===== src/rtl/crc_codeword_serializer.sv =====
// crc_codeword_serializer
//   Sits after the parallel CRC generator. Captures the data word when the
//   generator is strobed (data_en) and the CRC it returns (crc_vld), then
//   shifts {data, crc} out serially, MSB first, under valid/ready.
//
// Ports
//   clk, rst            rising-edge clock, synchronous active-high reset
//   data_en             capture strobe (generator crc_en)
//   data_in_parallel    data word, sampled with data_en
//   crc_vld, crc_in     generator result, sampled with crc_vld
//   in_ready            high while IDLE (registered); busy = ~in_ready
//   ser_ready           downstream accepts the current bit
//   ser_data/ser_vld    serial bit and its valid
//   ser_sof/ser_eof     first / last bit of the codeword
//   err_overrun         data_en outside IDLE, word dropped (1-cycle pulse)
//   err_orphan          crc_vld in IDLE without data_en (1-cycle pulse)
//   err_timeout         no crc_vld within TIMEOUT cycles (1-cycle pulse)
module crc_codeword_serializer #(
  parameter int CRC_WIDTH  = 4,
  parameter int DATA_WIDTH = 5,
  parameter int TIMEOUT    = 15
) (
  input  logic                  clk,
  input  logic                  rst,
  input  logic                  data_en,
  input  logic [DATA_WIDTH-1:0] data_in_parallel,
  input  logic                  crc_vld,
  input  logic [CRC_WIDTH-1:0]  crc_in,
  output logic                  in_ready,
  input  logic                  ser_ready,
  output logic                  ser_data,
  output logic                  ser_vld,
  output logic                  ser_sof,
  output logic                  ser_eof,
  output logic                  busy,
  output logic                  err_overrun,
  output logic                  err_orphan,
  output logic                  err_timeout
);
  localparam int N  = DATA_WIDTH + CRC_WIDTH;
  localparam int CW = $clog2(N);

  typedef enum logic [1:0] {IDLE, WAIT_CRC, SHIFT} state_t;

  state_t                state, state_nxt;
  logic [DATA_WIDTH-1:0] data_q, data_nxt;
  logic [N-1:0]          shreg, shreg_nxt;
  logic [CW-1:0]         bit_cnt, bit_cnt_nxt;
  logic [7:0]            to_cnt, to_cnt_nxt;
  logic                  ovr_nxt, orph_nxt, tmo_nxt;

  always_ff @(posedge clk) begin
    if (rst) begin
      state       <= IDLE;
      data_q      <= '0;
      shreg       <= '0;
      bit_cnt     <= '0;
      to_cnt      <= '0;
      in_ready    <= 1'b1;
      err_overrun <= 1'b0;
      err_orphan  <= 1'b0;
      err_timeout <= 1'b0;
    end else begin
      state       <= state_nxt;
      data_q      <= data_nxt;
      shreg       <= shreg_nxt;
      bit_cnt     <= bit_cnt_nxt;
      to_cnt      <= to_cnt_nxt;
      in_ready    <= (state_nxt == IDLE);
      err_overrun <= ovr_nxt;
      err_orphan  <= orph_nxt;
      err_timeout <= tmo_nxt;
    end
  end

  always_comb begin
    state_nxt   = state;
    data_nxt    = data_q;
    shreg_nxt   = shreg;
    bit_cnt_nxt = bit_cnt;
    to_cnt_nxt  = to_cnt;
    ovr_nxt     = 1'b0;
    orph_nxt    = 1'b0;
    tmo_nxt     = 1'b0;
    case (state)
      IDLE: begin
        if (data_en) begin
          data_nxt = data_in_parallel;
          if (crc_vld) begin
            shreg_nxt   = {data_in_parallel, crc_in};
            bit_cnt_nxt = '0;
            state_nxt   = SHIFT;
          end else begin
            to_cnt_nxt = '0;
            state_nxt  = WAIT_CRC;
          end
        end else if (crc_vld) begin
          orph_nxt = 1'b1;
        end
      end
      WAIT_CRC: begin
        // crc_vld wins over expiry in the same cycle
        if (crc_vld) begin
          shreg_nxt   = {data_q, crc_in};
          bit_cnt_nxt = '0;
          state_nxt   = SHIFT;
        end else begin
          to_cnt_nxt = to_cnt + 8'd1;
          if (to_cnt + 8'd1 == 8'(TIMEOUT)) begin
            tmo_nxt   = 1'b1;
            state_nxt = IDLE;
          end
        end
      end
      SHIFT: begin
        if (ser_ready) begin
          shreg_nxt = {shreg[N-2:0], 1'b0};
          if (bit_cnt == CW'(N-1)) begin
            bit_cnt_nxt = '0;
            state_nxt   = IDLE;
          end else begin
            bit_cnt_nxt = bit_cnt + 1'b1;
          end
        end
      end
      default: state_nxt = IDLE;
    endcase
    // a word offered while we are not idle is dropped, state untouched
    if (data_en && state != IDLE) ovr_nxt = 1'b1;
  end

  // Outputs decode straight from flops, so they hold through stalls.
  assign ser_vld  = (state == SHIFT);
  assign ser_data = ser_vld & shreg[N-1];
  assign ser_sof  = ser_vld && (bit_cnt == '0);
  assign ser_eof  = ser_vld && (bit_cnt == CW'(N-1));
  assign busy     = ~in_ready;

endmodule

===== config.mk =====
export PLATFORM = asap7
export DESIGN_NAME = crc_codeword_serializer
export DESIGN_NICKNAME = d
export VERILOG_FILES = /design/src/rtl/crc_codeword_serializer.sv
export SDC_FILE = /design/constraint.sdc
export NUM_CORES = 1
export LEC_CHECK = 0
export BUFFER_PORTS_ARGS = -buffer_cell BUFx2_ASAP7_75t_R
export CORE_MARGIN = 1
export CORE_UTILIZATION = 57
export CORNER = BC
export CTS_CLUSTER_DIAMETER = 20
export DETAILED_ROUTE_END_ITERATION = 10
export HOLD_SLACK_MARGIN = 15.0
export PLACE_DENSITY = 0.91
export REMOVE_ABC_BUFFERS = 1
export SLEW_MARGIN = 5
export SYNTH_ARGS = -nofsm -noshare
export SYNTH_HDL_FRONTEND = slang
export SYNTH_SLANG_ARGS = --single-unit
export TNS_END_PERCENT = 20

===== constraint.sdc =====
# times in ps, capacitances in fF
create_clock -name clk -period 200 [get_ports clk]
set_input_delay 10 -clock clk [delete_from_list [all_inputs] [get_ports clk]]
set_output_delay 10 -clock clk [all_outputs]
set_load 1 [all_outputs]

# Word-level counts from Yosys, hierarchy flattened
# Cells that the tools add are included.
[totals]
ff_bits = 32
word_cells = 64
in_bits = 14
out_inout_bits = 9
[classes]
n_mux = 24
bitwise_logic = 4
n_reduce_logical = 15
eq_ne = 10
n_addsub = 2
[op_table]
columns = ["cell", "n"]
rows = [
  ["$mux 9", 4],
  ["$pmux 9 s3", 1],
  ["$mux 8", 3],
  ["$mux 4", 4],
  ["$pmux 8 s2", 1],
  ["$mux 2", 6],
  ["$ne 2x2->1 const B", 6],
  ["$pmux 4 s3", 1],
  ["$add 8x1->8 const B", 1],
  ["$eq 8x4->1 const B", 1],
  ["$pmux 2 s3", 1],
  ["$reduce_or 3->1", 2],
  ["$reduce_and 5->1", 1],
  ["$add 4x1->4 const B", 1],
  ["$eq 4x4->1 const B", 1],
  ["$logic_not 2->1", 2],
  ["$logic_not 4->1", 1],
  ["$reduce_and 4->1", 1],
  ["$reduce_bool 2->1", 2],
  ["$logic_and 1x1->1", 3],
  ["$mux 1", 3],
  ["$not 1->1", 3],
  ["$reduce_and 3->1", 1],
  ["$reduce_bool 3->1", 1],
  ["other kinds (4)", 4],
]

# Depth between registers and ports, before layout
# Gate-level depths: netlist (run 1).
[logic_depth]
word_depth = 6
depth_mapped = 8
depth_no_buf = 6

# Least setup slack after synthesis (run 1)
# No wires, ideal clock.
[synth_path]
kind = "register -> register"
from = "reg state[0]"
to = "reg shreg[2]"
arrival_time_ps = 178.7
synth_period_minus_slack_ps = 192.0
path_buffers = 1
stages_incl_launch_ff = 7
path_slack_ps = 8.0
required_time_ps = 186.7
setup_ps = 13.3
path_cell_list = "DFFHQNx1 -> INVx1 -> OA211x2 -> AO21x2 -> BUFx6f -> OA211x2 -> AOI211x1"
[synth_via]
elab_chain_cells = 3
word_cells_on_any_way = 10
classes_between = "eq/ne: 6; mux: 1; reduce/logical: 3"
[synth_rtl]
columns = ["element", "line_no", "text"]
rows = [
  ["start: declaration", "45", "state_t state, state_nxt;"],
  ["start signal: assignment", "64", "state <= state_nxt;"],
  ["$eq 2x2->1 (tied with other cells)", "85", "case (state)"],
  ["$ne 2x2->1 (no source line) / $reduce_bool 3->1 (equally long branches)", "-", ""],
  ["$reduce_and 5->1 (no source line)", "-", ""],
  ["end signal: assignment", "66", "shreg <= shreg_nxt;"],
  ["end: declaration", "47", "logic [N-1:0] shreg, shreg_nxt;"],
]
# Several ways; a longest one is shown, not always the timed one.
# A chain may end at the register's enable or synchronous reset.

# Final worst setup path (run 1)
[layout_path]
from = "reg state[1]"
to = "reg shreg[2]"
# The elaborated chain is that of the path after synthesis.

==> results.txt, run 1 <==
----------------------------------------------------
[Run status]
  Outcome ... finished clean

[Timing]
  Maximum operating frequency ... 5235 MHz
  Worst Skew ... between 2 and 3 ps
  Final setup slack of the worst path ... 8.966 ps
  Post-route fraction of the period consumed by the critical path ... 95.52%
  Final min period ... roughly 190 ps
  Total of endpoints with negative setup slack in the final report ... 0
  Total count of hold-check failures in the final report ... 0
  Relative slew slack ... 84.07%
  Post-Route Hold Slack ... 16.30 ps
  Unrepaired setup endpoints after global routing ... false
  Slew @ Worst Pin ... 50.99 ps
  Fin. max-slew vios ... 0

[Synth]
  Post-synthesis register bit count ... 32
  Synthesized cell area ... 23.36 um2
  Most instantiated cells after synthesis ... 32 x DFFHQNx1, 19 x INVx1, 17 x OA211x2
  Post-synth top area share ... 39.95%
  Post-synthesis async set-or-reset flop share ... 0%
  Mean area per synthesized cell ... 0.1298 um2
  Sequential-to-total area share from yosys stat ... 39.95%
  Post-synthesis cell type count ... 25
  Synthesized instance count ... 180
  Most area-consuming cells after synthesis ... DFFHQNx1 40%, OA211x2 8.5%, OA21x2 5.2%, NOR2x1 4.9%, AO21x1 4.5%
  Number of warnings reported in the yosys synthesis log ... 1
  Flip-flop cell with the highest count after synthesis ... DFFHQNx1
  Dominant cell type by area after synthesis ... DFFHQNx1
  Dominant cell by count in the synthesized netlist ... DFFHQNx1

[Final layout]
  Sequential cell area ... 9.331 um2
  Area growth, synth to finish ... 24.35%
  Number of inserted diodes ... 0
  Final layout net count ... 252
  Final instance area ... 29.04 um2
  Area of combinational cells with multiple inputs ... 12.28 um2
  Fraction of layout instances using a drive strength above 1 ... a little under half
  Number of fill cells in the layout ... 164

[CTS]
  H-tree level count ... 2
  Number of buffers inserted to repair setup after CTS ... 0
  Root buffer selected by CTS ... BUFx2
  Clock insertion delay at the later pin of the skew report ... ~37 ps
  Number of sinks handled by clock tree synthesis ... 32
  Clock buffers created by TritonCTS ... 5
  CTS tree ... done
  Post_cts resized ... 0
  Total of hold buffers inserted after clock tree synthesis ... 26
  Maximum clock path buffer count ... 2
  Clock-pin transition on the worst setup and hold timing paths ... between 20 and 25 ps

[Worst hold path]
  Hold Path Class ... input port to flop

[Power]
  Maximum vdd drop ... 6.470 mV
  Pwr/cell area ... roughly 19000 nW/um2
  Leakage component of the power ... between 0.015 and 0.02 uW
  Design Power ... 543.5 uW

[Setup path]
  CP Max Fanout ... 17
  Critical-path top delay cell ... DFFHQNx1
  Arrival time worst endpoint ... about 220 ps
  Critical path's largest stage delay ... 51 ps
  Critical path start-end classification ... flop to flop
  Kind of end point of the critical path ... flop
  Data required time of the critical path ... 226 ps
  Cell-by-cell listing of the critical path ... OA211x2 > AO21x2 > OA211x2 > AOI211x1
  Sort of element at the start of the critical path ... flop
  Worst path most repeated cell ... OA211x2

[Detailed routing]
  Detailed-route wire length ... 440 um
  DRC Markers ... 0
  Iter 0 DRT Violations ... 49
  Detail Route Antenna Nets ... 0
  Wire per inst ... 1.549 um
  Detail-routed via count per cell ... 6.423
  Via count of the routed design ... 1824
  Detailed-routing iteration count for the pre-antenna-repair pass ... 2

[Floorplanning]
  Die boundary width ... 8.401 um
  Initial core utilization ... 59.03%
  Overall die area ... 70.58 um2
  Floorplan core area ... 39.57 um2
  Top-level I/O count ... 23
  Standard-cell row count ... 23
  Die outline height ... between 8 and 9 um

[GRT]
  GRT M3 Usage ... 17.24%
  Maximum number of pins on one net before global-route repair ... 18
  Most heavily used metal layer in global routing ... M3
  GR Layer Usage M2 ... 16.20%
  Global-route wire length before repair ... 728 um
  Overall Global Routing Usage ... 8.184%
  M4 Resource Use GR ... 3.361%
  Vias in the first global route ... 1783
  Global route overflow ... 0

[Flow run]
  Max-cap check violation count ... 0

[Placed design]
  Final HPWL DP ... 309 um
  Post-detailed-placement cell area ... 26.33 um2
  Routability Congestion ... 0.4680
  Worst slack at placement ... around 13 ps
  Count of port buffers added during placement ... 22

----------------------------------------------------
==> cells in the final DEF (no fill, tap or decap), drive strengths merged <==
master,n
OA211,17
XNOR2,2
AND3,8
OR2,3
AOI21,3
INV,21
AND5,1
AOI211,3
OR4,5
NOR2,13
AO21,13
AOI22,5
DFFHQN,32
AND4,2
OAI21,7
OA21,12
AND2,6
NAND2,13
BUF,66
OR3,6
==> layer usage <==
metal | wire, um | share of wire (%) | vias to the layer above
M4 | 38 | 8.6 | 16
M3 | 227 | 52 | 97
M5 | 15 | 3.4 | 0
M7 | 0 | 0 | -
M1 | - | - | 741
M6 | 0 | 0 | 0
M2 | 158 | 36 | 970
==> power breakdown <==
part / leakage, uW / switching, uW / internal, uW
Clock: 0.000391 / 79.8 / 57.6
Sequential: 0.00520 / 16.6 / 265
Combinational: 0.0122 / 59.1 / 64.9
==> cell families after synthesis <==
family / synth area share [%]
and+or+nand+nor: 22.16
buffers and inverters: 7.491
AOI/OAI and AO/OA: 29.03
xor gates and xnor gates: 1.373
DFF: 39.95
==> worst paths after layout <==
path / from / slack [ps] / end / depth (start not counted)
worst max-delay path: state[1] / 9 / shreg[2] / 4
worst min-delay path: data_in_parallel[3] / 16 / data_q[3] / 4
worst max register to register: state[1] / 9 / shreg[2] / 4
worst min register to register: to_cnt[7] / 40 / to_cnt[7] / 1
==> layout make-up <==
cell class	instances	area share, %
multi-input combinational	119	42.27
sequential	32	32.13
timing repair buffer	59	15.41
tap	46	4.618
inverter	21	3.514
clock buffer	7	2.058
==> through the flow <==
stage	util, %	instances	setup TNS (ps)
final	73.40	284	0
after global routing	73.40	284	0
after CTS	72.84	281	0
after detailed placement	66.54	248	0
after global placement	66.54	248	0
after floorplan	-	172	-28.88
==> flip-flops by register name (all words and copies together), names as in the netlist <==
name and cells:
err_orphan 1, err_timeout 1, bit_cnt 4, to_cnt 8, shreg 9, data_q 5
err_overrun 1, state 2, in_ready 1
==> critical path: cells and delay by family, from the launching register on <==
kind            cells  cell delay (ps)
flops               1               51
compound gates      4              126
Power figures use the tool's default switching activity.
==> inputs of run 2 (changes only) <==
--- a/config.mk
+++ b/config.mk
@@ -6,13 +6,14 @@
 export NUM_CORES = 1
 export LEC_CHECK = 0
 export BUFFER_PORTS_ARGS = -buffer_cell BUFx2_ASAP7_75t_R
+export CAP_MARGIN = 20
 export CORE_MARGIN = 1
-export CORE_UTILIZATION = 57
+export CORE_UTILIZATION = 40
 export CORNER = BC
 export CTS_CLUSTER_DIAMETER = 20
 export DETAILED_ROUTE_END_ITERATION = 10
 export HOLD_SLACK_MARGIN = 15.0
-export PLACE_DENSITY = 0.91
+export PLACE_DENSITY = 0.71
 export REMOVE_ABC_BUFFERS = 1
 export SLEW_MARGIN = 5
 export SYNTH_ARGS = -nofsm -noshare
==> run 2 against run 1 <==
Cell area rose by 2.7%; clock-buffer cell count up 1; non-clock buffer count rose by 2; highest routed layer unchanged; critical endpoint is now shreg[8]; flip-flop and latch count did not move; via count down 3.6%; total power increased by 11%; register-to-register slack improved by 3 ps; largest cell class unchanged; clock skew grew 0.20 ps; global-route usage down 2.2 points; sequential power is essentially flat; die area grew 32%.
==> results.txt, run 2 (synthesis gave the netlist of run 1 again) <==
----------------------------------------------------
[Timing]
  Post-Route Hold Slack ... 16.16 ps (-0.1385 ps)
  Final min period ... 188.3 ps (-2.776 ps)
  Total count of hold-check failures in the final report ... 0 (unchanged)
  Total of endpoints with negative setup slack in the final report ... 0 (unchanged)
  Post-route fraction of the period consumed by the critical path ... 94.13% (-1.4 points)
  Final setup slack of the worst path ... 11.74 ps (+2.776 ps)
  Maximum operating frequency ... 5312 MHz (+1.5%)
  Slew @ Worst Pin ... 52.33 ps (+1.344 ps)
  Unrepaired setup endpoints after global routing ... false
  Relative slew slack ... 83.65% (-0.42 points)
  Worst Skew ... 2.800 ps (+0.1974 ps)
  Fin. max-slew vios ... 0 (unchanged)

[CTS]
  Clock insertion delay at the later pin of the skew report ... 37 ps (about the same)
  Total of hold buffers inserted after clock tree synthesis ... 31 (+19%)
  Number of sinks handled by clock tree synthesis ... 32 (unchanged)
  Root buffer selected by CTS ... BUFx2
  Maximum clock path buffer count ... 2 (unchanged)
  H-tree level count ... 2 (unchanged)
  CTS tree ... done
  Clock-pin transition on the worst setup and hold timing paths ... 21 ps (about the same)
  Post_cts resized ... 0 (unchanged)
  Clock buffers created by TritonCTS ... 5 (unchanged)
  Number of buffers inserted to repair setup after CTS ... 0 (unchanged)

[Run status]
  Outcome ... finished clean

[Setup path]
  Sort of element at the start of the critical path ... flop
  Kind of end point of the critical path ... flop
  Arrival time worst endpoint ... 215 ps (-2 ps)
  Critical path start-end classification ... flop to flop
  Data required time of the critical path ... 227 ps (about the same)
  CP Max Fanout ... 17 (unchanged)

[Final layout]
  Number of inserted diodes ... 0 (unchanged)
  Sequential cell area ... 9.331 um2 (unchanged)
  Number of fill cells in the layout ... 312 (+90%)
  Max FFs per register ... 9 (unchanged)
  Top register by number of flip-flops ... shreg
  Most common cell after layout, fill and taps aside ... BUFx2
  Area of combinational cells with multiple inputs ... 12.28 um2 (unchanged)
  Largest registers ranked by flip-flop count ... shreg: 9 flops, to_cnt: 8 flops, data_q: 5 flops
  Post-Layout Cell Count ... 297 (+4.6%)
  Area growth, synth to finish ... 27.72%
  Final layout net count ... 254 (+0.79%)
  Fraction of layout instances using a drive strength above 1 ... 46.89% (+0.67 points)
  Top library cells by usage in the layout, fill and taps aside ... 58 x BUFx2, 32 x DFFHQNx1, 19 x INVx1

[Power]
  Pwr/cell area ... 20230 nW/um2 (+8.1%)
  Leakage component of the power ... 0.01823 uW (+2.7%)
  Maximum vdd drop ... 3.762 mV (-42%)

[Detailed routing]
  DRC Markers ... 0 (unchanged)
  Via count of the routed design ... 1759 (-3.6%)
  Detailed-route wire length ... 404 um (-8.2%)
  Detailed-routing iteration count for the pre-antenna-repair pass ... 3 (+1)
  Detail Route Antenna Nets ... 0 (unchanged)
  Detail-routed via count per cell ... 5.923 (-7.8%)
  Iter 0 DRT Violations ... 26 (-47%)
  Wire per inst ... 1.360 um (-12%)

[GRT]
  Vias in the first global route ... 1666 (-6.6%)
  Maximum number of pins on one net before global-route repair ... 18 (unchanged)
  Overall Global Routing Usage ... 5.953% (-2.2 points)
  Global-route wire length before repair ... 697 um (-4.3%)
  Global route overflow ... 0 (unchanged)

[Placed design]
  Worst slack at placement ... 15.54 ps (+2.420 ps)
  Routability Congestion ... 0.5236 (+12%)
  Post-placement cell count ... 258 (+4.0%)
  Count of port buffers added during placement ... 22 (unchanged)
  Final HPWL DP ... 275.4 um (-11%)

[Floorplanning]
  Floorplan core area ... 57.56 um2 (+45%)
  Initial core utilization ... 40.58% (-18 points)
  Die boundary width ... 9.641 um (+15%)
  Die outline height ... 9.641 um (+15%)
  Standard-cell row count ... 28 (+22%)
  Top-level I/O count ... 23 (unchanged)
  Overall die area ... 92.95 um2 (+32%)

[Flow run]
  Max-cap check violation count ... 0 (unchanged)

[Worst hold path]
  Hold Path Class ... input port to flop

----------------------------------------------------
[run 2: per-layer routing]
metal	global-route usage, %	wire (um)	up-vias
M1	-	-	746
M2	14.14	176	922
M3	10.44	177	73
M4	2.132	34	18
M5	2.554	15	0
M6	0	0	0
M7	0	0	-
[run 2: worst paths after layout]
| path | startpoint | end | slack [ps] | depth (start not counted) |
|---|---|---|---|---|
| setup / recovery | state[1] | shreg[8] | 12 | 4 |
| hold / removal | crc_vld | to_cnt[1] | 16 | 4 |
| setup reg to reg | state[1] | shreg[8] | 12 | 4 |
| hold reg to reg | to_cnt[7] | to_cnt[7] | 39 | 1 |
[run 2: power breakdown]
group	total (uW)	internal [uW]	switching [uW]
clock network	197	113	84.4
registers	281	265	16.1
logic	125	66.6	58.4
total	604	445	159
[run 2: area by class of cell]
class	instances	area share, %
Clock buffer	8	3.177
Tap cell	56	5.474
Multi-Input combinational cell	119	41.15
Timing Repair Buffer	61	15.49
Sequential cell	32	31.28
Inverter	21	3.421
[run 2: metrics by stage]
stage | setup TNS, ps | cell area (um2) | power, uW | util [%]
final | 0 | 29.83 | 603.5 | 51.82
after global routing | 0 | 29.83 | 620.1 | 51.82
after CTS | 0 | 29.83 | 605.8 | 51.82
after detailed placement | 0 | 26.62 | 401.0 | 46.25
after global placement | 0 | 26.62 | 400.9 | 46.25
after floorplan | -28.88 | 22.63 | 371.5 | -
[run 2: worst max-delay path: stages, from the launching register on]
cell and delay (ps):
DFFHQNx1 49, OA211x2 40, AO21x2 37, OA211x2 40
AOI211x1 10
